The PDK used here is IHP SG13G2 with a modified .lib file: the timing, capacitance and power values were changed, while the .lef, .gds and wire RC files are unchanged. All results below are for the modified .lib, and differ from what the original PDK gives.

## config.mk

```make
export PLATFORM = ihp-sg13g2
export DESIGN_NAME = mult_div_unit_flat
export DESIGN_NICKNAME = d
export VERILOG_FILES = /design/src/rtl/cpu_pkg.sv /design/src/rtl/mult_div_unit_if.sv /design/src/rtl/md_abs_neg.sv /design/src/rtl/mult_div_unit.sv /design/src/flat_wrapper.sv
export SDC_FILE = /design/constraint.sdc
export NUM_CORES = 1
export LEC_CHECK = 0
export ABC_CLOCK_PERIOD_IN_PS = 13900
export BUFFER_PORTS_ARGS = -buffer_cell sg13g2_buf_4
export CAP_MARGIN = 20
export CORE_ASPECT_RATIO = 1.4
export CORE_MARGIN = 25
export CORE_UTILIZATION = 55
export CTS_CLUSTER_SIZE = 5
export DETAILED_ROUTE_END_ITERATION = 12
export LIB_FILES = /design/modified/sg13g2_stdcell_typ_1p20V_25C.lib
export PLACE_DENSITY = 0.72
export SYNTH_ARGS = -nofsm -noshare
export SYNTH_HDL_FRONTEND = slang
export SYNTH_SLANG_ARGS = --single-unit
```

## constraint.sdc

```tcl
create_clock -name clk -period 13.9 [get_ports clk]
set_input_delay 2.78 -clock clk [delete_from_list [all_inputs] [get_ports clk]]
set_output_delay 2.78 -clock clk [all_outputs]
set_load 0.01 [all_outputs]
```

## src/rtl/cpu_pkg.sv

```systemverilog
// Shared CPU definitions used by the multiply/divide unit and the control unit.
package cpu_pkg;
  typedef enum logic [1:0] {IDLE, MULT, DIV, DONE} md_state_t;

  localparam logic [5:0] FN_MULT = 6'h18;
  localparam logic [5:0] FN_DIV  = 6'h1A;
  localparam logic [5:0] FN_MFHI = 6'h10;
  localparam logic [5:0] FN_MFLO = 6'h12;

  localparam logic [7:0] DIV_ZERO_VEC = 8'd255;
endpackage

```

## src/rtl/mult_div_unit_if.sv

```systemverilog
// Request/result bundle between the control unit / datapath and the mult/div unit.
interface mult_div_unit_if #(parameter int WIDTH = 32);
  logic             start_mult;
  logic             start_div;
  logic [WIDTH-1:0] op_a;
  logic [WIDTH-1:0] op_b;
  logic [WIDTH-1:0] hi;
  logic [WIDTH-1:0] lo;
  logic             busy;
  logic             done;
  logic             div_zero;

  modport master (output start_mult, start_div, op_a, op_b,
                  input  hi, lo, busy, done, div_zero);
  modport slave  (input  start_mult, start_div, op_a, op_b,
                  output hi, lo, busy, done, div_zero);
endinterface

```

## src/rtl/md_abs_neg.sv

```systemverilog
// Conditional two's-complement negate: magnitude when neg=sign bit, sign fix otherwise.
module md_abs_neg #(parameter int WIDTH = 32) (
  input  logic [WIDTH-1:0] val,
  input  logic             neg,
  output logic [WIDTH-1:0] res
);
  assign res = neg ? (~val + WIDTH'(1)) : val;
endmodule

```

## src/rtl/mult_div_unit.sv

```systemverilog
// Iterative signed multiply (radix-2 Booth) / divide (restoring) producing HI/LO.
module mult_div_unit import cpu_pkg::*; #(parameter int WIDTH = 32) (
  input  logic            clk,
  input  logic            reset,
  mult_div_unit_if.slave  md
);
  localparam int CW = $clog2(WIDTH);
  localparam logic [CW-1:0] LAST = CW'(WIDTH - 1);

  md_state_t        state_q, state_d;
  logic [CW-1:0]    cnt_q, cnt_d;
  logic [WIDTH:0]   acc_q, acc_d;
  logic [WIDTH-1:0] q_q, q_d, mcand_q, mcand_d;
  logic             q1_q, q1_d;
  logic [WIDTH-1:0] rem_q, rem_d, quo_q, quo_d, dvs_q, dvs_d;
  logic             qneg_q, qneg_d, rneg_q, rneg_d;
  logic [WIDTH-1:0] hi_q, hi_d, lo_q, lo_d;
  logic             busy_q, busy_d, done_q, done_d, dz_q, dz_d;

  logic [WIDTH-1:0] mag_a, mag_b, quo_fix, rem_fix;
  logic [WIDTH:0]   mc_ext, sum, acc_sh;
  logic [WIDTH-1:0] q_sh, rem_st, quo_st;
  logic             q1_sh;
  logic [WIDTH:0]   shifted, trial;

  md_abs_neg #(.WIDTH(WIDTH)) u_abs_a (.val(md.op_a), .neg(md.op_a[WIDTH-1]), .res(mag_a));
  md_abs_neg #(.WIDTH(WIDTH)) u_abs_b (.val(md.op_b), .neg(md.op_b[WIDTH-1]), .res(mag_b));
  md_abs_neg #(.WIDTH(WIDTH)) u_fix_q (.val(quo_st),  .neg(qneg_q),           .res(quo_fix));
  md_abs_neg #(.WIDTH(WIDTH)) u_fix_r (.val(rem_st),  .neg(rneg_q),           .res(rem_fix));

  // One Booth step and one restoring step, evaluated every cycle.
  always_comb begin
    mc_ext = {mcand_q[WIDTH-1], mcand_q};
    sum    = acc_q;
    case ({q_q[0], q1_q})
      2'b01:   sum = acc_q + mc_ext;
      2'b10:   sum = acc_q - mc_ext;
      default: sum = acc_q;
    endcase
    acc_sh  = {sum[WIDTH], sum[WIDTH:1]};
    q_sh    = {sum[0], q_q[WIDTH-1:1]};
    q1_sh   = q_q[0];

    shifted = {rem_q, quo_q[WIDTH-1]};
    trial   = shifted - {1'b0, dvs_q};
    rem_st  = trial[WIDTH] ? shifted[WIDTH-1:0] : trial[WIDTH-1:0];
    quo_st  = {quo_q[WIDTH-2:0], ~trial[WIDTH]};
  end

  always_comb begin
    state_d = state_q;  cnt_d   = cnt_q;
    acc_d   = acc_q;    q_d     = q_q;    q1_d   = q1_q;   mcand_d = mcand_q;
    rem_d   = rem_q;    quo_d   = quo_q;  dvs_d  = dvs_q;
    qneg_d  = qneg_q;   rneg_d  = rneg_q;
    hi_d    = hi_q;     lo_d    = lo_q;
    busy_d  = busy_q;   done_d  = 1'b0;   dz_d   = 1'b0;
    case (state_q)
      IDLE: begin
        if (md.start_mult) begin
          state_d = MULT;  cnt_d = '0;  busy_d = 1'b1;
          acc_d   = '0;    q_d   = md.op_b;  q1_d = 1'b0;  mcand_d = md.op_a;
        end else if (md.start_div) begin
          if (md.op_b != '0) begin
            state_d = DIV;  cnt_d = '0;  busy_d = 1'b1;
            rem_d   = '0;   quo_d = mag_a;  dvs_d = mag_b;
            qneg_d  = md.op_a[WIDTH-1] ^ md.op_b[WIDTH-1];
            rneg_d  = md.op_a[WIDTH-1];
          end else begin
            dz_d = 1'b1;
          end
        end
      end
      MULT: begin
        acc_d = acc_sh;  q_d = q_sh;  q1_d = q1_sh;
        if (cnt_q == LAST) begin
          hi_d = acc_sh[WIDTH-1:0];  lo_d = q_sh;
          done_d = 1'b1;  state_d = DONE;
        end else begin
          cnt_d = cnt_q + CW'(1);
        end
      end
      DIV: begin
        rem_d = rem_st;  quo_d = quo_st;
        if (cnt_q == LAST) begin
          hi_d = rem_fix;  lo_d = quo_fix;
          done_d = 1'b1;  state_d = DONE;
        end else begin
          cnt_d = cnt_q + CW'(1);
        end
      end
      DONE: begin
        state_d = IDLE;  busy_d = 1'b0;
      end
      default: state_d = IDLE;
    endcase
  end

  always_ff @(posedge clk or posedge reset) begin
    if (reset) begin
      state_q <= IDLE;  cnt_q <= '0;
      acc_q   <= '0;    q_q   <= '0;  q1_q  <= 1'b0;  mcand_q <= '0;
      rem_q   <= '0;    quo_q <= '0;  dvs_q <= '0;
      qneg_q  <= 1'b0;  rneg_q <= 1'b0;
      hi_q    <= '0;    lo_q  <= '0;
      busy_q  <= 1'b0;  done_q <= 1'b0;  dz_q <= 1'b0;
    end else begin
      state_q <= state_d;  cnt_q <= cnt_d;
      acc_q   <= acc_d;    q_q   <= q_d;    q1_q  <= q1_d;  mcand_q <= mcand_d;
      rem_q   <= rem_d;    quo_q <= quo_d;  dvs_q <= dvs_d;
      qneg_q  <= qneg_d;   rneg_q <= rneg_d;
      hi_q    <= hi_d;     lo_q  <= lo_d;
      busy_q  <= busy_d;   done_q <= done_d;  dz_q <= dz_d;
    end
  end

  assign md.hi       = hi_q;
  assign md.lo       = lo_q;
  assign md.busy     = busy_q;
  assign md.done     = done_q;
  assign md.div_zero = dz_q;
endmodule
```

## src/flat_wrapper.sv

```systemverilog
// flat-port wrapper written by rule: the top's interface ports become plain ports
module mult_div_unit_flat import cpu_pkg::*;
#(parameter int WIDTH = 32)
  (clk, reset, md_start_mult, md_start_div, md_op_a, md_op_b, md_hi, md_lo, md_busy, md_done, md_div_zero);
  mult_div_unit_if #(.WIDTH(WIDTH)) md_i ();
  input  logic clk;
  input  logic reset;
  input wire logic [$bits(md_i.start_mult)-1:0] md_start_mult;
  input wire logic [$bits(md_i.start_div)-1:0] md_start_div;
  input wire logic [$bits(md_i.op_a)-1:0] md_op_a;
  input wire logic [$bits(md_i.op_b)-1:0] md_op_b;
  output wire logic [$bits(md_i.hi)-1:0] md_hi;
  output wire logic [$bits(md_i.lo)-1:0] md_lo;
  output wire logic [$bits(md_i.busy)-1:0] md_busy;
  output wire logic [$bits(md_i.done)-1:0] md_done;
  output wire logic [$bits(md_i.div_zero)-1:0] md_div_zero;
  assign md_i.start_mult = md_start_mult;
  assign md_i.start_div = md_start_div;
  assign md_i.op_a = md_op_a;
  assign md_i.op_b = md_op_b;
  assign md_hi = md_i.hi;
  assign md_lo = md_i.lo;
  assign md_busy = md_i.busy;
  assign md_done = md_i.done;
  assign md_div_zero = md_i.div_zero;
  mult_div_unit #(.WIDTH(WIDTH)) u_core (.clk(clk), .reset(reset), .md(md_i));
endmodule
```

## ihp-sg13g2_excerpts/config.mk

```make
# Some lines of ihp-sg13g2/config.mk
# The design's config.mk overrides what is set with ?=.
export DONT_USE_CELLS += \
sg13g2_lgcp_1 \
sg13g2_sighold \
sg13g2_slgcp_1 \
sg13g2_dfrbp_2
export CORE_MARGIN ?= 17.5
export PLACE_DENSITY ?= 0.65
export MIN_ROUTING_LAYER    ?= Metal2
export MAX_ROUTING_LAYER    ?= Metal5
```

## ihp-sg13g2_excerpts/tech.lef

```lef
# Some lines of ihp-sg13g2/lef/sg13g2_tech.lef
LAYER Metal2
  TYPE ROUTING ;
  DIRECTION VERTICAL ;
  PITCH 0.48 ;
  WIDTH 0.20 ;
END Metal2
LAYER Metal3
  TYPE ROUTING ;
  DIRECTION HORIZONTAL ;
  PITCH 0.42 ;
  WIDTH 0.20 ;
END Metal3
LAYER Metal4
  TYPE ROUTING ;
  DIRECTION VERTICAL ;
  PITCH 0.48 ;
  WIDTH 0.20 ;
END Metal4
LAYER Metal5
  TYPE ROUTING ;
  DIRECTION HORIZONTAL ;
  PITCH 0.42 ;
  WIDTH 0.20 ;
END Metal5
# Some lines of ihp-sg13g2/lef/sg13g2_stdcell.lef
SITE CoreSite
  CLASS CORE ;
  SIZE 0.48 BY 3.78 ;
END CoreSite
```

## ihp-sg13g2_excerpts/setRC.tcl

```tcl
# Some lines of ihp-sg13g2/setRC.tcl
# kohm/um and pF/um, for estimates until the routed wires are extracted.
set_layer_rc -layer Metal2 -resistance 2.53519E-03 -capacitance 1.69121E-04
set_layer_rc -layer Metal3 -resistance 1.54329E-03 -capacitance 1.82832E-04
set_layer_rc -layer Metal4 -resistance 6.31424E-04 -capacitance 1.66454E-04
set_layer_rc -layer Metal5 -resistance 6.84051E-04 -capacitance 8.57431E-05
set_wire_rc -signal -resistance 2.07259E-03 -capacitance 1.73072E-04
set_wire_rc -clock -resistance 2.48603E-03 -capacitance 1.44812E-04
```

## ihp-sg13g2_excerpts/modified/cells.lib

```liberty
/* modified .lib (not the original values) */
/* An excerpt, not the whole library; the values are the modified ones that the flow read. It holds,
   for a selection of cell families, the type with the most instances after synthesis (run 1). Some
   cells of the worst setup path after layout (run 1) are included. Some of that path's arcs have
   their delay table, with only the index points near the path's slews and loads. Of an arc's
   conditions, only those that set its delay on the path are kept. The other tables are samples, cut
   to their first index points. Other cells, attributes and tables are omitted. */
/* /design/modified/sg13g2_stdcell_typ_1p20V_25C.lib (modified) */
library (sg13g2_stdcell_typ_1p20V_25C) {
  delay_model : table_lookup;
  capacitive_load_unit (1,pf);
  leakage_power_unit : "1pW";
  time_unit : "1ns";
  voltage_unit : "1V";
  nom_voltage : 1.2;
  power_lut_template (POWER_7x7ds1) {
    variable_1 : input_transition_time;
    variable_2 : total_output_net_capacitance;
  }
  lu_table_template (TIMING_DELAY_7x7ds1) {
    variable_1 : input_net_transition;
    variable_2 : total_output_net_capacitance;
  }
  power_lut_template (passive_POWER_7x1ds1) {
    variable_1 : input_transition_time;
  }
  cell (sg13g2_a21oi_1) {
    area : 9.072;
    cell_leakage_power : 274.745;
    pin (Y) {
      direction : "output";
      function : "!((A1*A2)+B1)";
      timing () {
        related_pin : "A1";
        timing_sense : negative_unate;
        timing_type : combinational;
        cell_rise (TIMING_DELAY_7x7ds1) {
          index_1 ("0.0186, 0.0966");
          index_2 ("0.001, 0.0234");
          values ( \
            "0.0516012, 0.196573", \
            "0.0799126, 0.232278" \
          );
        }
      }
    }
    pin (A1) {
      direction : "input";
      capacitance : 0.00313448;
      rise_capacitance : 0.00310536;
      fall_capacitance : 0.0031636;
    }
    pin (A2) {
      direction : "input";
      capacitance : 0.00317147;
      rise_capacitance : 0.00321965;
      fall_capacitance : 0.00312329;
    }
    pin (B1) {
      direction : "input";
      capacitance : 0.00299342;
      rise_capacitance : 0.00306675;
      fall_capacitance : 0.0029201;
    }
  }
  cell (sg13g2_and2_1) {
    area : 9.072;
    cell_leakage_power : 162.38;
    pin (X) {
      direction : "output";
      function : "(A*B)";
      timing () {
        related_pin : "A";
        timing_sense : positive_unate;
        timing_type : combinational;
        cell_rise (TIMING_DELAY_7x7ds1) {
          index_1 ("0.0186, 0.0966, 0.174");
          index_2 ("0.001, 0.0234");
          values ( \
            "0.0689494, 0.140485", \
            "0.102427, 0.174975", \
            "0.124395, 0.197803" \
          );
        }
      }
    }
    pin (A) {
      direction : "input";
      capacitance : 0.00246628;
      rise_capacitance : 0.00246804;
      fall_capacitance : 0.00246452;
    }
    pin (B) {
      direction : "input";
      capacitance : 0.00246004;
      rise_capacitance : 0.00251181;
      fall_capacitance : 0.00240826;
    }
  }
  cell (sg13g2_buf_1) {
    area : 7.2576;
    cell_leakage_power : 220.634;
    pin (X) {
      direction : "output";
      function : "A";
      timing () {
        related_pin : "A";
        timing_sense : positive_unate;
        timing_type : combinational;
        cell_rise (TIMING_DELAY_7x7ds1) {
          index_1 ("0.0966, 0.174, 0.3294, 0.6408");
          index_2 ("0.001, 0.0234, 0.039, 0.0648");
          values ( \
            "0.0987394, 0.177581, 0.229521, 0.314981", \
            "0.123508, 0.203227, 0.255068, 0.340672", \
            "0.158161, 0.241218, 0.292961, 0.378178", \
            "0.204747, 0.29632, 0.347619, 0.432728" \
          );
        }
      }
    }
    pin (A) {
      direction : "input";
      capacitance : 0.00181071;
      rise_capacitance : 0.00183418;
      fall_capacitance : 0.00178724;
    }
  }
  cell (sg13g2_dfrbpq_1) {
    area : 48.9888;
    cell_leakage_power : 633.04;
    pin (Q) {
      direction : "output";
      function : "IQ";
      timing () {
        related_pin : "CLK";
        timing_sense : non_unate;
        timing_type : rising_edge;
        cell_rise (TIMING_DELAY_7x7ds1) {
          index_1 ("0.0186, 0.0966");
          index_2 ("0.001, 0.0234");
          values ( \
            "0.151623, 0.214909", \
            "0.188067, 0.251911" \
          );
        }
      }
    }
    pin (CLK) {
      direction : "input";
      capacitance : 0.00235423;
      rise_capacitance : 0.00252395;
      fall_capacitance : 0.00215622;
      internal_power () {
        rise_power (passive_POWER_7x1ds1) {
          index_1 ("0.0186, 0.0966");
          values ( \
            "0.0128143, 0.0123662" \
          );
        }
      }
    }
    pin (D) {
      direction : "input";
      capacitance : 0.00120668;
      rise_capacitance : 0.0011981;
      fall_capacitance : 0.00121526;
    }
    pin (RESET_B) {
      direction : "input";
      capacitance : 0.00432366;
      rise_capacitance : 0.0043321;
      fall_capacitance : 0.00431662;
    }
    ff (IQ,IQN) {
      clear : "RESET_B'";
      clocked_on : "CLK";
      next_state : "D";
    }
  }
  cell (sg13g2_inv_1) {
    area : 5.4432;
    cell_leakage_power : 76.8639;
    pin (Y) {
      direction : "output";
      function : "!(A)";
      timing () {
        related_pin : "A";
        timing_sense : negative_unate;
        timing_type : combinational;
        cell_rise (TIMING_DELAY_7x7ds1) {
          index_1 ("0.0186, 0.0966");
          index_2 ("0.001, 0.0234, 0.039");
          values ( \
            "0.0199478, 0.08235, 0.124293", \
            "0.0386384, 0.123558, 0.167172" \
          );
        }
      }
    }
    pin (A) {
      direction : "input";
      capacitance : 0.00272408;
      rise_capacitance : 0.00277324;
      fall_capacitance : 0.00267492;
    }
  }
  cell (sg13g2_mux2_1) {
    area : 18.144;
    cell_leakage_power : 465.581;
    pin (X) {
      direction : "output";
      function : "(!S*A0)+(S*A1)";
      timing () {
        related_pin : "A0";
        timing_sense : positive_unate;
        timing_type : combinational;
        cell_rise (TIMING_DELAY_7x7ds1) {
          index_1 ("0.0186, 0.0966, 0.174");
          index_2 ("0.001, 0.0234, 0.039");
          values ( \
            "0.0544337, 0.103091, 0.133675", \
            "0.0789026, 0.127789, 0.15844", \
            "0.0955535, 0.145055, 0.175805" \
          );
        }
      }
    }
    pin (A0) {
      direction : "input";
      capacitance : 0.00239127;
      rise_capacitance : 0.00242779;
      fall_capacitance : 0.00235475;
    }
    pin (A1) {
      direction : "input";
      capacitance : 0.00248076;
      rise_capacitance : 0.00251713;
      fall_capacitance : 0.0024444;
    }
    pin (S) {
      direction : "input";
      capacitance : 0.00434327;
      rise_capacitance : 0.00438307;
      fall_capacitance : 0.00430347;
    }
  }
  cell (sg13g2_nand2_1) {
    area : 7.2576;
    cell_leakage_power : 95.8698;
    pin (Y) {
      direction : "output";
      function : "!(A*B)";
      timing () {
        related_pin : "B";
        timing_sense : negative_unate;
        timing_type : combinational;
        cell_fall (TIMING_DELAY_7x7ds1) {
          index_1 ("0.0186, 0.0966, 0.174");
          index_2 ("0.001, 0.0234, 0.039");
          values ( \
            "0.0259451, 0.0948495, 0.141976", \
            "0.0441739, 0.122144, 0.169851", \
            "0.0547387, 0.145306, 0.195361" \
          );
        }
      }
    }
    pin (A) {
      direction : "input";
      capacitance : 0.00253962;
      rise_capacitance : 0.00257632;
      fall_capacitance : 0.00250291;
    }
    pin (B) {
      direction : "input";
      capacitance : 0.00262075;
      rise_capacitance : 0.00272451;
      fall_capacitance : 0.00251698;
    }
  }
  cell (sg13g2_nand2b_1) {
    area : 9.072;
    pin (Y) {
      direction : "output";
      function : "!(!A_N*B)";
      timing () {
        related_pin : "B";
        timing_sense : negative_unate;
        timing_type : combinational;
        cell_fall (TIMING_DELAY_7x7ds1) {
          index_1 ("0.0186, 0.0966, 0.174");
          index_2 ("0.001, 0.0234");
          values ( \
            "0.028013, 0.0980544", \
            "0.0452651, 0.124295", \
            "0.0558152, 0.147135" \
          );
        }
      }
    }
    pin (A_N) {
      direction : "input";
      capacitance : 0.00197312;
      rise_capacitance : 0.00199945;
      fall_capacitance : 0.00194679;
    }
    pin (B) {
      direction : "input";
      capacitance : 0.00266233;
      rise_capacitance : 0.00276646;
      fall_capacitance : 0.0025582;
    }
  }
  cell (sg13g2_nor2_1) {
    area : 7.2576;
    cell_leakage_power : 150.921;
    pin (Y) {
      direction : "output";
      function : "!(A+B)";
    }
    pin (A) {
      direction : "input";
      capacitance : 0.00218929;
      rise_capacitance : 0.00216877;
      fall_capacitance : 0.00220981;
    }
    pin (B) {
      direction : "input";
      capacitance : 0.00210172;
      rise_capacitance : 0.00215479;
      fall_capacitance : 0.00204864;
    }
  }
  cell (sg13g2_nor2b_1) {
    area : 9.072;
    pin (Y) {
      direction : "output";
      function : "!(A+!B_N)";
      timing () {
        related_pin : "B_N";
        timing_sense : positive_unate;
        timing_type : combinational;
        cell_rise (TIMING_DELAY_7x7ds1) {
          index_1 ("0.0186, 0.0966, 0.174");
          index_2 ("0.001, 0.0234");
          values ( \
            "0.0711717, 0.201167", \
            "0.104375, 0.234615", \
            "0.125719, 0.256139" \
          );
        }
      }
    }
    pin (A) {
      direction : "input";
      capacitance : 0.00210491;
      rise_capacitance : 0.00215811;
      fall_capacitance : 0.0020517;
    }
    pin (B_N) {
      direction : "input";
      capacitance : 0.00163147;
      rise_capacitance : 0.00165321;
      fall_capacitance : 0.00160973;
    }
  }
  cell (sg13g2_o21ai_1) {
    area : 9.072;
    cell_leakage_power : 246.948;
    pin (Y) {
      direction : "output";
      function : "!((A1+A2)*B1)";
      timing () {
        related_pin : "B1";
        timing_sense : negative_unate;
        timing_type : combinational;
        when : "(!A1 * A2)";
        cell_rise (TIMING_DELAY_7x7ds1) {
          index_1 ("0.0186, 0.0966");
          index_2 ("0.001, 0.0234, 0.039");
          values ( \
            "0.0230659, 0.0913994, 0.137413", \
            "0.043993, 0.129585, 0.176599" \
          );
        }
      }
      internal_power () {
        related_pin : "B1";
        rise_power (POWER_7x7ds1) {
          index_1 ("0.0186, 0.0966");
          index_2 ("0.001, 0.0234");
          values ( \
            "0.0014327, 0.00186716", \
            "0.00130295, 0.00166749" \
          );
        }
      }
    }
    pin (A1) {
      direction : "input";
      capacitance : 0.00296696;
      rise_capacitance : 0.00304848;
      fall_capacitance : 0.00288545;
    }
    pin (A2) {
      direction : "input";
      capacitance : 0.00293973;
      rise_capacitance : 0.00310424;
      fall_capacitance : 0.00277522;
    }
    pin (B1) {
      direction : "input";
      capacitance : 0.00282447;
      rise_capacitance : 0.00290367;
      fall_capacitance : 0.00274528;
    }
  }
  cell (sg13g2_or2_1) {
    area : 9.072;
    cell_leakage_power : 196.47;
    pin (X) {
      direction : "output";
      function : "(A+B)";
    }
    pin (A) {
      direction : "input";
      capacitance : 0.00207375;
      rise_capacitance : 0.00206581;
      fall_capacitance : 0.00208168;
    }
    pin (B) {
      direction : "input";
      capacitance : 0.00192958;
      rise_capacitance : 0.00197313;
      fall_capacitance : 0.00188603;
    }
  }
  cell (sg13g2_or3_1) {
    area : 12.7008;
    pin (X) {
      direction : "output";
      function : "(A+B+C)";
      timing () {
        related_pin : "B";
        timing_sense : positive_unate;
        timing_type : combinational;
        cell_fall (TIMING_DELAY_7x7ds1) {
          index_1 ("0.0186, 0.0966, 0.174");
          index_2 ("0.001, 0.0234");
          values ( \
            "0.0999235, 0.158413", \
            "0.121892, 0.180591", \
            "0.138192, 0.198125" \
          );
        }
      }
    }
    pin (A) {
      direction : "input";
      capacitance : 0.00217915;
      rise_capacitance : 0.00218804;
      fall_capacitance : 0.00217027;
    }
    pin (B) {
      direction : "input";
      capacitance : 0.00212321;
      rise_capacitance : 0.00215408;
      fall_capacitance : 0.00209234;
    }
    pin (C) {
      direction : "input";
      capacitance : 0.00201859;
      rise_capacitance : 0.00209949;
      fall_capacitance : 0.0019377;
    }
  }
  cell (sg13g2_xnor2_1) {
    area : 14.5152;
    cell_leakage_power : 459.65;
    pin (Y) {
      direction : "output";
      function : "!(A^B)";
      timing () {
        related_pin : "A";
        timing_sense : non_unate;
        timing_type : combinational;
        cell_rise (TIMING_DELAY_7x7ds1) {
          index_1 ("0.0186, 0.0966");
          index_2 ("0.001, 0.0234, 0.039");
          values ( \
            "0.0576599, 0.1976, 0.292928", \
            "0.0868541, 0.231698, 0.327412" \
          );
        }
      }
      internal_power () {
        related_pin : "B";
        rise_power (POWER_7x7ds1) {
          index_1 ("0.0186, 0.0966");
          index_2 ("0.001, 0.0234, 0.039");
          values ( \
            "0.00644327, 0.0064165, 0.00627032", \
            "0.00617015, 0.00629785, 0.00626682" \
          );
        }
      }
    }
    pin (A) {
      direction : "input";
      capacitance : 0.00410391;
      rise_capacitance : 0.00412814;
      fall_capacitance : 0.00407968;
    }
    pin (B) {
      direction : "input";
      capacitance : 0.00371447;
      rise_capacitance : 0.00373002;
      fall_capacitance : 0.00369892;
    }
  }
}
```

# results with the modified .lib
Use of the excerpt's cells after synthesis (run 1).
Instances and area: o21ai_1 (count 357, area 3238.7 um^2); nand2_1 (count 340, area 2467.6 um^2); buf_1 (count 298, area 2162.8 um^2); dfrbpq_1 (count 269, area 13178.0 um^2); nor2_1 (count 189, area 1371.7 um^2); xnor2_1 (count 185, area 2685.3 um^2); a21oi_1 (count 162, area 1469.7 um^2); inv_1 (count 93, area 506.2 um^2); nand2b_1 (count 72, area 653.2 um^2); nor2b_1 (count 46, area 417.3 um^2); and2_1 (count 45, area 408.2 um^2); mux2_1 (count 39, area 707.6 um^2); or2_1 (count 30, area 272.2 um^2); or3_1 (count 16, area 203.2 um^2); types not in the excerpt (20) (count 472, area 5647.6 um^2); total (count 2613, area 35389.2 um^2).

Cell delays on the worst setup path of the routed design (run 1). Loads are pin plus wire capacitance. Wire resistance can move a delay away from a plain table lookup.

Kind: in2reg. Arrival at the input port: 2.7800 ns.

Arcs: buf_4 (pins A to X, transitions fall to fall, input wire delay 0.0001 ns, slew at the input 0.0001 ns, fanout 4, load capacitance 0.0176 pF, arc delay 0.0774 ns, arrival at the output 2.8574 ns); or3_1 (pins B to X, transitions fall to fall, input wire delay 0.0002 ns, slew at the input 0.0322 ns, fanout 4, load capacitance 0.0173 pF, arc delay 0.1461 ns, arrival at the output 3.0037 ns); or4_1 (pins D to X, transitions fall to fall, input wire delay 0.0004 ns, slew at the input 0.0612 ns, fanout 3, load capacitance 0.0102 pF, arc delay 0.1487 ns, arrival at the output 3.1528 ns); nor3_1 (pins C to Y, transitions fall to rise, input wire delay 0.0001 ns, slew at the input 0.0496 ns, fanout 2, load capacitance 0.0063 pF, arc delay 0.1114 ns, arrival at the output 3.2643 ns); nand2b_1 (pins B to Y, transitions rise to fall, input wire delay 0.0000 ns, slew at the input 0.1195 ns, fanout 3, load capacitance 0.0108 pF, arc delay 0.0844 ns, arrival at the output 3.3488 ns); or3_1 (pins C to X, transitions fall to fall, input wire delay 0.0001 ns, slew at the input 0.0611 ns, fanout 3, load capacitance 0.0106 pF, arc delay 0.1251 ns, arrival at the output 3.4739 ns); nor3_1 (pins C to Y, transitions fall to rise, input wire delay 0.0001 ns, slew at the input 0.0436 ns, fanout 2, load capacitance 0.0050 pF, arc delay 0.0986 ns, arrival at the output 3.5727 ns); nor2b_1 (pins B_N to Y, transitions rise to rise, input wire delay 0.0000 ns, slew at the input 0.1044 ns, fanout 2, load capacitance 0.0050 pF, arc delay 0.1297 ns, arrival at the output 3.7024 ns); nor2b_1 (pins B_N to Y, transitions rise to rise, input wire delay 0.0000 ns, slew at the input 0.0594 ns, fanout 2, load capacitance 0.0062 pF, arc delay 0.1186 ns, arrival at the output 3.8210 ns); nand2b_1 (pins B to Y, transitions rise to fall, input wire delay 0.0000 ns, slew at the input 0.0687 ns, fanout 3, load capacitance 0.0092 pF, arc delay 0.0668 ns, arrival at the output 3.8879 ns); nor3_1 (pins C to Y, transitions fall to rise, input wire delay 0.0001 ns, slew at the input 0.0508 ns, fanout 2, load capacitance 0.0071 pF, arc delay 0.1190 ns, arrival at the output 4.0070 ns); nand2b_1 (pins B to Y, transitions rise to fall, input wire delay 0.0000 ns, slew at the input 0.1290 ns, fanout 3, load capacitance 0.0086 pF, arc delay 0.0782 ns, arrival at the output 4.0852 ns); [5 not listed]; nor3_1 (pins C to Y, transitions fall to rise, input wire delay 0.0001 ns, slew at the input 0.0588 ns, fanout 2, load capacitance 0.0072 pF, arc delay 0.1233 ns, arrival at the output 4.7385 ns); nand2b_1 (pins B to Y, transitions rise to fall, input wire delay 0.0001 ns, slew at the input 0.1274 ns, fanout 4, load capacitance 0.0131 pF, arc delay 0.0947 ns, arrival at the output 4.8333 ns); nor3_1 (pins C to Y, transitions fall to rise, input wire delay 0.0001 ns, slew at the input 0.0715 ns, fanout 4, load capacitance 0.0175 pF, arc delay 0.2196 ns, arrival at the output 5.0529 ns); nor3_1 (pins B to Y, transitions rise to fall, input wire delay 0.0003 ns, slew at the input 0.2465 ns, fanout 2, load capacitance 0.0064 pF, arc delay 0.1048 ns, arrival at the output 5.1580 ns); nor2_1 (pins B to Y, transitions fall to rise, input wire delay 0.0000 ns, slew at the input 0.0704 ns, fanout 7, load capacitance 0.0409 pF, arc delay 0.2890 ns, arrival at the output 5.4471 ns); buf_1 (pins A to X, transitions rise to rise, input wire delay 0.0006 ns, slew at the input 0.3425 ns, fanout 6, load capacitance 0.0218 pF, arc delay 0.2374 ns, arrival at the output 5.6851 ns); buf_1 (pins A to X, transitions rise to rise, input wire delay 0.0003 ns, slew at the input 0.1187 ns, fanout 6, load capacitance 0.0223 pF, arc delay 0.1810 ns, arrival at the output 5.8665 ns); buf_1 (pins A to X, transitions rise to rise, input wire delay 0.0002 ns, slew at the input 0.1176 ns, fanout 6, load capacitance 0.0243 pF, arc delay 0.1874 ns, arrival at the output 6.0541 ns); buf_1 (pins A to X, transitions rise to rise, input wire delay 0.0004 ns, slew at the input 0.1257 ns, fanout 7, load capacitance 0.0287 pF, arc delay 0.2048 ns, arrival at the output 6.2593 ns); buf_1 (pins A to X, transitions rise to rise, input wire delay 0.0003 ns, slew at the input 0.1467 ns, fanout 5, load capacitance 0.0181 pF, arc delay 0.1754 ns, arrival at the output 6.4350 ns); nand2_1 (pins B to Y, transitions rise to fall, input wire delay 0.0001 ns, slew at the input 0.0987 ns, fanout 1, load capacitance 0.0032 pF, arc delay 0.0522 ns, arrival at the output 6.4872 ns); o21ai_1 (pins B1 to Y, transitions fall to rise, input wire delay 0.0000 ns, slew at the input 0.0338 ns, fanout 1, load capacitance 0.0022 pF, arc delay 0.0308 ns, arrival at the output 6.5181 ns).

Arrival: 6.5181 ns. Required time: 14.0978 ns. Path slack: 7.5797 ns.

# results with the modified .lib
==> results.txt, run 1 <==
----------------------------------------------------
[Power and ir drop]
  P_sw ... 1.72 mW
  Switching portion of total power ... 0.344
  Overall power of the completed layout ... 4.99 mW
  Relative contribution of combinational cells to total power ... 0.410
  Internal power consumption ... 3.27 mW
  Power per Cell Area ... 128 nW/um^2
  Largest vdd supply drop ... 3680 uV
  Leakage ... 2480 nW
  Fraction of power consumed by the clock network ... 0.172
  Register share of total power ... 0.418

[Worst setup path]
  Crit end category ... register
  Endpoint required time on the critical path ... 14.10 ns
  Crit path kind ... input port to register
  Arrival time at the worst endpoint ... 6.52 ns
  Maximum cell stage delay along the critical path ... 0.29 ns
  Most used cell, CP ... sg13g2_nor3_1
  Largest driver fanout on the critical path ... 7
  Worst-path cell with the longest stage delay ... sg13g2_nor2_1
  Type of element launching the critical path ... input port
  Reg2Reg Setup Slack ... 8.95 ns

[Yosys]
  Post-synth net total ... 2,681
  Sequential-to-total area share from yosys stat ... 0.372
  Library cells used by synthesis ... 34
  Synth Warn # ... 1
  Ranking of synthesized cells by area ... sg13g2_dfrbpq_1 (37%), sg13g2_o21ai_1 (9.2%), sg13g2_xnor2_1 (7.6%)
  Largest area contributor in the netlist ... sg13g2_dfrbpq_1
  Post-synthesis instance area ... 35,400 um^2
  Ys flop type ... sg13g2_dfrbpq_1
  Seq cells post-synth ... 269
  Post-synthesis area per instance ... 13.5 um^2
  Fraction of post-synthesis cell area in the top cell type by area ... 0.372
  Synthesized instance count ... 2,613

[STA]
  Clock period minus worst slack ... 6.32 ns
  Total count of hold-check failures in the final report ... 0
  Unrepaired setup endpoints after global routing ... false
  Max-slew violation count ... 0
  Measured slew at the worst slew-check pin ... 0.610 ns
  Maximum clock skew at final layout ... 0.0109 ns
  Number of endpoints failing setup at the final stage ... 0
  Setup TNS ... 0 ns
  Pins over their fanout limit ... 0
  Worst slew slack as a fraction of its limit ... 0.757
  Setup slack of the critical path after layout ... 7.58 ns
  Max Clk Rate ... 158 MHz
  Final cycle utilization of the critical path ... 0.455
  Min Hold Slack ... 0.256 ns

[Die]
  Tap cell instance count ... 0
  Die Wd ... 264 um
  Boundary pin count ... 135
  Die H ... 350 um
  Standard-cell row count ... 79
  Die footprint ... 92,600 um^2
  Area of the placeable core ... 63,800 um^2
  Starting density of the core ... 0.555

[Place]
  Placer congestion estimate ... 0.506
  Detail Placement HPWL ... 65.0 mm
  Placed instance area ... 35,900 um^2
  Number of port buffers ... 134
  Placed Cells ... 2,596
  Setup Slack @ Placement ... 7.35 ns

[Clocking]
  Clock transition time at the flip-flop clock pins of the worst setup and hold paths ... 0.03 ns
  CTS Buffer Depth ... 3
  Clock Sink Count ... 269
  Cts bufs inserted ... 63
  TritonCTS clock tree ... built
  Count of H-tree levels built during CTS ... 3
  Clock Root Buffer ... sg13g2_buf_16
  Post_cts resized ... 0
  Total setup buffers inserted after CTS ... 0
  Clock latency reported for the late side of the worst-skew pair ... 0.33 ns
  # hold bufs at CTS ... 0

[Drt]
  Drt first-iter violations ... 1,295
  Avg Vias per Cell ... 6.80
  Detailed-routing iteration count for the pre-antenna-repair pass ... 5
  Antenna violation net count after detailed routing ... 0
  Post-route DRC ... 0
  Final wirelength ... 79.9 mm
  Vias post-DR ... 18.1k
  Final routed wire length divided by cell count ... 30.0 um

[Layout]
  Synth-to-layout area growth ... 9.74%
  Footprint of the multi-input gates ... 18,700 um^2
  Register area ... 13,200 um^2
  Number of inserted diodes ... 0
  Design Area, Final ... 38,800 um^2
  Fraction of layout cells with a size suffix above 1 ... 0.0804
  Count of fill cells added during filler insertion ... 3,400
  Final core utilization ... 0.609
  Commonest cells after routing, fill and taps aside ... sg13g2_o21ai_1 (357), sg13g2_nand2_1 (340), sg13g2_dfrbpq_1 (269), sg13g2_buf_1 (217), sg13g2_nor2_1 (189)
  Final Instance Count excl. Fillers ... 2,662
  Leading cell type in the layout, fill and taps excluded ... sg13g2_o21ai_1
  NumNets Final ... 2,729

[Global route]
  First-pass GRT wire length ... 122 mm
  Final global-route overflow total ... 0
  Vias in the first global route ... 17.0k
  Number of antenna violations at the first check in global routing ... 0
  GRT Resource Usage Total ... 0.113
  Pin count of the biggest net entering global routing ... 9

[Worst hold path]
  Class of the most critical hold timing path ... register to register

[Outcome]
  Run status ... finished clean

[Job]
  # Max-Cap Violations ... 0

----------------------------------------------------
-- worst max-delay path: cells and delay by family --
family,cells,cell delay [ns]
buffers and inverters,6,1.07
AO/OA/AOI/OAI,1,0.03
AND/OR/NAND/NOR,22,2.64
-- routing by layer --
metal / vias up / global-route usage / wire length (um)
Metal1: 8905 / - / -
Metal2: 8462 / 0.307 / 43500
Metal3: 742 / 0.156 / 31500
Metal4: 0 / 0.00270 / 4900
Metal5: - / 0 / 0
-- synthesized netlist by cell type (63+ instances only) --
library cell	instances
sg13g2_xnor2_1	185
sg13g2_o21ai_1	357
sg13g2_nand2_1	340
sg13g2_a21oi_1	162
sg13g2_xor2_1	82
sg13g2_a22oi_1	65
sg13g2_nor2_1	189
sg13g2_inv_1	93
sg13g2_buf_1	298
sg13g2_nor3_1	63
sg13g2_nand2b_1	72
sg13g2_dfrbpq_1	269
-- area by class of cell --
cell class / count / share of cell area
multi-input cells: 1882 / 0.481
flip-flops and latches: 269 / 0.339
repair buffers: 351 / 0.0906
clock buffers: 65 / 0.0759
inverters: 94 / 0.0132
clock inverters: 1 / 0.000140
-- flip-flops by register name (all words and copies together) (netlist names) --
register and flops:
u_core.acc_q 32, u_core.dvs_q 32, u_core.mcand_q 32, u_core.md.hi 32, u_core.md.lo 32, u_core.q_q 32, u_core.quo_q 32, u_core.rem_q 32
u_core.cnt_q 5, u_core.state_q 2, u_core.md.busy 1, u_core.md.div_zero 1, u_core.md.done 1, u_core.q1_q 1, u_core.qneg_q 1, u_core.rneg_q 1
-- final timing paths --
check	from	endpoint	cells past startpoint
min in group asynchronous	reset	u_core.md.lo[20]$_DFFE_PP0P_	2
max	md_op_b[1]	u_core.quo_q[24]$_DFFE_PP0P_	29
min	u_core.md.lo[5]$_DFFE_PP0P_	u_core.md.lo[5]$_DFFE_PP0P_	2
max reg2reg	u_core.quo_q[31]$_DFFE_PP0P_	u_core.md.hi[28]$_DFFE_PP0P_	25
max in group asynchronous	reset	u_core.md.hi[18]$_DFFE_PP0P_	8
min reg2reg	u_core.md.lo[5]$_DFFE_PP0P_	u_core.md.lo[5]$_DFFE_PP0P_	2
-- power groups by stage --
stage	clock network [mW]	logic [mW]	registers, mW
floorplan	0	1.66	1.92
global placement	0	1.96	2.08
detailed placement	0	2.01	2.09
CTS	0.856	2.02	2.08
global route	0.887	2.28	2.12
finish	0.856	2.05	2.08
-- cells by family after synthesis --
logic type / share of synthesized area
compound gates: 0.177
xor+xnor: 0.110
buf+inv: 0.100
flops: 0.372
mux: 0.0200
simple gates: 0.221
No activity file was read; power rests on OpenSTA's default activity.
==> inputs of run 2 (changes only) <==
- ABC_CLOCK_PERIOD_IN_PS: 13900 -> 6500
- clock period: 13.9 -> 6.5 ns (I/O delays scaled with it)
# results with the modified .lib
==> results.txt, run 2 (same netlist as run 1, synthesis figures left out) <==
----------------------------------------------------
[Clocking]
  Post_cts resized ... 0
  TritonCTS clock tree ... built
  Clock Root Buffer ... sg13g2_buf_16
  Cts bufs inserted ... 63
  Count of H-tree levels built during CTS ... 3
  Clock Sink Count ... 269
  CTS Buffer Depth ... 3
  Clock latency reported for the late side of the worst-skew pair ... 0.32 ns
  Total setup buffers inserted after CTS ... 0
  # hold bufs at CTS ... 0
  Clock transition time at the flip-flop clock pins of the worst setup and hold paths ... 0.03 ns

[Drt]
  Avg Vias per Cell ... 6.89
  Post-route DRC ... 0
  Detailed-routing iteration count for the pre-antenna-repair pass ... 5
  Final wirelength ... 82.7 mm
  Vias post-DR ... 18.3k
  Antenna violation net count after detailed routing ... 0
  Final routed wire length divided by cell count ... 31.1 um
  Drt first-iter violations ... 1,389

[Worst setup path]
  Endpoint required time on the critical path ... 6.68 ns
  Crit path kind ... register to register
  Critical Path, Cell by Cell ... nor4_1 -> nand4_1 -> o21ai_1 -> xnor2_1 -> nor2_1 -> nor4_1 -> nand4_1 -> a221oi_1 -> nor4_1 -> o21ai_1 -> nand4_1 -> a221oi_1 -> o21ai_1 -> xor2_1 -> a221oi_1 -> o21ai_1 -> a21oi_2 -> nand3b_1 -> and4_1 -> xnor2_1 -> nor2b_1 -> a221oi_1
  Delay-heaviest family, CP ... simple AND/OR/NAND/NOR gates
  Startpoint of the worst-slack reg-to-reg timing path ... u_core.mcand_q[4]$_DFFE_PP0P_
  Worst-path cell with the longest stage delay ... sg13g2_nor4_1
  Reg2Reg Setup Slack ... 1.82 ns
  Crit path buffers/inverters ... 0
  Crit end category ... register
  Capture point of the worst reg-to-reg path ... u_core.md.hi[30]$_DFFE_PP0P_
  Type of element launching the critical path ... register
  Maximum cell stage delay along the critical path ... 0.52 ns
  Largest driver fanout on the critical path ... 8
  Arrival time at the worst endpoint ... 4.86 ns
  Worst R2R Path Depth ... 22

[Layout]
  Final Instance Count excl. Fillers ... 2,660
  NumNets Final ... 2,727
  Fraction of layout cells with a size suffix above 1 ... 0.0805
  Count of fill cells added during filler insertion ... 3,374
  Synth-to-layout area growth ... 9.69%
  Final core utilization ... 0.609
  Commonest cells after routing, fill and taps aside ... sg13g2_o21ai_1 (357), sg13g2_nand2_1 (340), sg13g2_dfrbpq_1 (269), sg13g2_buf_1 (215), sg13g2_nor2_1 (189)
  Leading cell type in the layout, fill and taps excluded ... sg13g2_o21ai_1
  Number of inserted diodes ... 0
  Design Area, Final ... 38,800 um^2

[Die]
  Die footprint ... 92,600 um^2
  Area of the placeable core ... 63,800 um^2
  Die Wd ... 264 um
  Tap cell instance count ... 0
  Die H ... 350 um
  Starting density of the core ... 0.555
  Boundary pin count ... 135
  Standard-cell row count ... 79

[Place]
  Number of port buffers ... 134
  Placed instance area ... 35,900 um^2
  Placer congestion estimate ... 0.505
  Placed Cells ... 2,594
  Setup Slack @ Placement ... 1.63 ns
  Detail Placement HPWL ... 66.8 mm

[Power and ir drop]
  Relative contribution of combinational cells to total power ... 0.410
  Internal power consumption ... 6.99 mW
  Fraction of power consumed by the clock network ... 0.171
  Leakage ... 2480 nW
  P_sw ... 3.71 mW
  Register share of total power ... 0.419
  Largest vdd supply drop ... 26,500 uV
  Switching portion of total power ... 0.347
  Overall power of the completed layout ... 10.7 mW
  Power per Cell Area ... 276 nW/um^2

[Global route]
  GRT Resource Usage Total ... 0.116
  Pin count of the biggest net entering global routing ... 9
  Number of antenna violations at the first check in global routing ... 0
  Vias in the first global route ... 17.3k
  Final global-route overflow total ... 0
  First-pass GRT wire length ... 125 mm

[STA]
  Total count of hold-check failures in the final report ... 0
  Max-slew violation count ... 0
  Unrepaired setup endpoints after global routing ... false
  Max Clk Rate ... 213 MHz
  Setup TNS ... 0 ns
  Min Hold Slack ... 0.259 ns
  Number of endpoints failing setup at the final stage ... 0
  Setup slack of the critical path after layout ... 1.82 ns
  Worst slew slack as a fraction of its limit ... 0.767
  Clock period minus worst slack ... 4.68 ns
  Final cycle utilization of the critical path ... 0.721
  Measured slew at the worst slew-check pin ... 0.585 ns
  Maximum clock skew at final layout ... 0.00805 ns
  Pins over their fanout limit ... 0

[Worst hold path]
  Class of the most critical hold timing path ... register to register
  Number of cells traversed by the worst hold path ... 2
  Hold path endpoint ... u_core.md.lo[5]$_DFFE_PP0P_
  Worst Hold Launch ... u_core.md.lo[5]$_DFFE_PP0P_

[Job]
  # Max-Cap Violations ... 0

[Outcome]
  Run status ... finished clean

----------------------------------------------------
[run 2: cell types whose count changed in the layout (fill, tap and decap cells not counted)]
cell,previous run,this run
sg13g2_buf_1,217,215
[run 2: layout make-up]
type	instances	area (um^2)	share of cell area
clock inverters	1	5.44	0.000140
inverters	94	513	0.0132
clock buffers	65	2950	0.0759
multi-input cells	1882	18700	0.481
flip-flops and latches	269	13200	0.339
repair buffers	349	3510	0.0903
[run 2: worst min-delay path, stage by stage (launching register included)]
cell and delay (ns):
sg13g2_dfrbpq_1 0.17, sg13g2_nand2_1 0.03, sg13g2_o21ai_1 0.03
[run 2: worst max-delay path by stage]
stage                             startpoint                            to  slack [ns]  cells past startpoint
2_1_floorplan                          reset   u_core.acc_q[0]$_DFFE_PP0P_        1.26                      1
3_3_place_gp                      md_op_b[2]   u_core.rem_q[0]$_DFFE_PP0P_        1.82                     26
3_5_place_dp                      md_op_b[1]   u_core.quo_q[0]$_DFFE_PP0P_        1.63                     27
4_1_cts        u_core.mcand_q[4]$_DFFE_PP0P_  u_core.md.hi[30]$_DFFE_PP0P_        1.89                     22
5_1_grt        u_core.mcand_q[4]$_DFFE_PP0P_  u_core.md.hi[30]$_DFFE_PP0P_        1.46                     22
6_report       u_core.mcand_q[4]$_DFFE_PP0P_  u_core.md.hi[30]$_DFFE_PP0P_        1.82                     22
[run 2: per-layer routing]
| layer | routed length, um | GRT usage |
|---|---|---|
| Metal3 | 32500 | 0.159 |
| Metal5 | 13 | 0 |
| Metal4 | 6370 | 0.0115 |
| Metal2 | 43800 | 0.312 |
[run 2: power by group through the flow]
stage,Clock [mW],Combinational (mW),Sequential [mW]
finish,1.83,4.39,4.48
global route,1.89,4.87,4.57
CTS,1.83,4.34,4.48
detailed placement,0,4.29,4.49
global placement,0,4.18,4.47
floorplan,0,3.55,4.10
==> inputs of run 3 (changes only) <==
- ABC_AREA: default -> 1
- ABC_CLOCK_PERIOD_IN_PS: 6500 -> 4300
- PLACE_DENSITY: 0.72 -> 0.75
- clock period: 6.5 -> 4.3 ns (I/O delays scaled with it)
# results with the modified .lib
==> results.txt, run 3 <==
----------------------------------------------------
[Outcome]
  Run status ... finished clean

[Yosys]
  Post-synth net total ... 2,800
  Cell with the most instances after synthesis ... sg13g2_nand2_1
  Fraction of post-synthesis cell area in the top cell type by area ... 0.385
  Library cells used by synthesis ... 35
  Post-synthesis area per instance ... 12.5 um^2
  Synthesized instance count ... 2,732
  Ys flop type ... sg13g2_dfrbpq_1
  Post-synthesis instance area ... 34,200 um^2
  Sequential-to-total area share from yosys stat ... 0.385
  Seq cells post-synth ... 269
  Largest area contributor in the netlist ... sg13g2_dfrbpq_1
  Top cells by instance count after synthesis ... sg13g2_nand2_1 (625), sg13g2_inv_1 (371), sg13g2_o21ai_1 (352)
  Synth Warn # ... 1
  Ranking of synthesized cells by area ... sg13g2_dfrbpq_1 (38%), sg13g2_nand2_1 (13%), sg13g2_o21ai_1 (9.3%)

[Global route]
  Number of antenna violations at the first check in global routing ... 0
  First-pass GRT wire length ... 121 mm
  Metal2 Resource Use GR ... 0.299
  Pin count of the biggest net entering global routing ... 9
  GR Util Metal3 ... 0.162
  Final global-route overflow total ... 0
  GR Metal4 Demand/Resource ... 0.0213
  GRT Resource Usage Total ... 0.116
  Most crowded layer after global routing ... Metal2
  Vias in the first global route ... 17.5k

[Die]
  Tap cell instance count ... 0
  Boundary pin count ... 135
  Standard-cell row count ... 77
  Starting density of the core ... 0.560
  Die footprint ... 90,100 um^2
  Die H ... 345 um
  Area of the placeable core ... 61,200 um^2
  Die Wd ... 261 um

[Drt]
  Detailed-routing iteration count for the pre-antenna-repair pass ... 5
  Routed length on Metal2 ... 39.6 mm
  Vias post-DR ... 18.4k
  Final wirelength ... 79.7 mm
  Post-route DRC ... 0
  Avg Vias per Cell ... 6.33
  Final routed wire length divided by cell count ... 27.5 um
  Routed wire length on Metal4 ... 8.54 mm
  Metal3 wire len ... 31.6 mm
  Antenna violation net count after detailed routing ... 0
  Drt first-iter violations ... 1,553

[Worst setup path]
  Number of gates on the worst path with buffers counted ... 37
  Arrival time at the worst endpoint ... 3.95 ns
  Worst R2R Path Depth ... 45
  Critical path destination ... u_core.dvs_q[29]$_DFFE_PP0P_
  Startpoint of the worst setup timing path ... md_op_b[2]
  Delay-heaviest family, CP ... simple AND/OR/NAND/NOR gates
  Crit path kind ... input port to register
  Reg2Reg Setup Slack ... 0.56 ns
  Endpoint required time on the critical path ... 4.49 ns
  Largest driver fanout on the critical path ... 8
  Most used cell, CP ... sg13g2_nor2_1
  Maximum cell stage delay along the critical path ... 0.20 ns
  Type of element launching the critical path ... input port
  Capture point of the worst reg-to-reg path ... u_core.md.hi[31]$_DFFE_PP0P_
  Worst-path cell with the longest stage delay ... sg13g2_buf_1
  Crit end category ... register
  Startpoint of the worst-slack reg-to-reg timing path ... u_core.quo_q[31]$_DFFE_PP0P_
  Crit path buffers/inverters ... 10

[STA]
  Clock period minus worst slack ... 3.75 ns
  Measured slew at the worst slew-check pin ... 0.617 ns
  Unrepaired setup endpoints after global routing ... false
  Final cycle utilization of the critical path ... 0.873
  Worst slew slack as a fraction of its limit ... 0.754
  Max-slew violation count ... 0
  Max Clk Rate ... 266 MHz
  Setup TNS ... 0 ns
  Number of endpoints failing setup at the final stage ... 0
  Total count of hold-check failures in the final report ... 0
  Maximum clock skew at final layout ... 0.00940 ns
  Min Hold Slack ... 0.261 ns
  Pins over their fanout limit ... 0

[Place]
  Placer congestion estimate ... 0.529
  Detail Placement HPWL ... 65.9 mm
  Number of port buffers ... 134
  Placed Cells ... 2,832

[Clocking]
  Clock transition time at the flip-flop clock pins of the worst setup and hold paths ... 0.03 ns
  Count of H-tree levels built during CTS ... 3
  # hold bufs at CTS ... 0
  Clock latency reported for the late side of the worst-skew pair ... 0.32 ns
  Clock Sink Count ... 269
  Total setup buffers inserted after CTS ... 0
  Cts bufs inserted ... 63
  CTS Buffer Depth ... 3
  Post_cts resized ... 0
  Clock Root Buffer ... sg13g2_buf_16
  TritonCTS clock tree ... built

[Layout]
  Synth-to-layout area growth ... 12.2%
  Final Instance Count excl. Fillers ... 2,898
  Leading cell type in the layout, fill and taps excluded ... sg13g2_nand2_1
  Final core utilization ... 0.628
  Number of inserted diodes ... 0
  Commonest cells after routing, fill and taps aside ... sg13g2_nand2_1 (625), sg13g2_inv_1 (371), sg13g2_o21ai_1 (352), sg13g2_dfrbpq_1 (269), sg13g2_nand3_1 (206)
  Fraction of layout cells with a size suffix above 1 ... 0.0880
  NumNets Final ... 2,965
  Count of fill cells added during filler insertion ... 3,214

[Power and ir drop]
  Internal power consumption ... 9.60 mW
  Relative contribution of combinational cells to total power ... 0.412
  P_sw ... 4.96 mW
  Switching portion of total power ... 0.341
  Fraction of power consumed by the clock network ... 0.189
  Register share of total power ... 0.399
  Power per Cell Area ... 379 nW/um^2
  Leakage ... 2240 nW
  Largest vdd supply drop ... 14,500 uV
  Overall power of the completed layout ... 14.6 mW

[Worst hold path]
  Class of the most critical hold timing path ... register to register

[Job]
  # Max-Cap Violations ... 0

----------------------------------------------------
run 3: cell count changes after synthesis, sizes merged, moves of 58 or more:
cell,delta
a22oi,-61
inv,+284
nand3,+165
nor2,-58
nand2,+319
xnor2,-93
xor2,-62
a21oi,-105
buf,-145
run 3: worst min-delay path by stage:
stage	start	endpoint	cells after the start	slack (ns)
floorplan	u_core.dvs_q[29]$_DFFE_PP0P_	u_core.dvs_q[29]$_DFFE_PP0P_	2	0.24
global placement	u_core.md.hi[27]$_DFFE_PP0P_	u_core.md.hi[27]$_DFFE_PP0P_	2	0.25
detailed placement	u_core.md.hi[24]$_DFFE_PP0P_	u_core.md.hi[24]$_DFFE_PP0P_	2	0.25
CTS	u_core.md.hi[24]$_DFFE_PP0P_	u_core.md.hi[24]$_DFFE_PP0P_	2	0.26
global route	u_core.md.hi[27]$_DFFE_PP0P_	u_core.md.hi[27]$_DFFE_PP0P_	2	0.27
finish	u_core.md.hi[24]$_DFFE_PP0P_	u_core.md.hi[24]$_DFFE_PP0P_	2	0.26
run 3: power groups by stage:
stage	Sequential [mW]	Clock [mW]	Combinational, mW
finish	5.80	2.76	6.00
global route	5.88	2.86	6.75
CTS	5.80	2.76	5.92
detailed placement	5.82	0	5.86
global placement	5.81	0	5.67
floorplan	5.58	0	4.74
run 3: per-layer routing:
metal	share of wire	vias to the layer above
Metal1	-	9155
Metal2	0.50	8294
Metal3	0.40	893
Metal4	0.11	8
Metal5	0.00031	-
run 3: kinds of logic after synthesis:
family	Yosys count	share of synthesized area
simple gates	1241	0.299
buf+inv	601	0.122
compound gates	497	0.140
flops	269	0.385
xor+xnor	112	0.0475
mux	12	0.00636
run 3: area by class of cell:
class / instances / area [um^2] / area share
flip-flops and latches: 269 / 13200 / 0.343
multi-input cells: 1862 / 16900 / 0.440
clock inverters: 1 / 5.44 / 0.000142
repair buffers: 323 / 3320 / 0.0863
clock buffers: 65 / 2950 / 0.0767
inverters: 378 / 2080 / 0.0542
run 3: worst register-to-register path, delay by kind of cell, from the launching register on:
kind                   cells  stage delay (ns)
AO/OA/AOI/OAI              1             0.04
AND/OR/NAND/NOR           37             2.05
flip-flops                 1             0.25
buffers and inverters      7             1.29
run 3: metrics by stage:
stage | worst slack (ns) | instance area [um^2]
finish | 0.547 | 38400
global route | 0.130 | 38400
CTS | 0.579 | 38400
detailed placement | 0.245 | 35500
global placement | 0.385 | 35500
floorplan | 0.897 | 34200
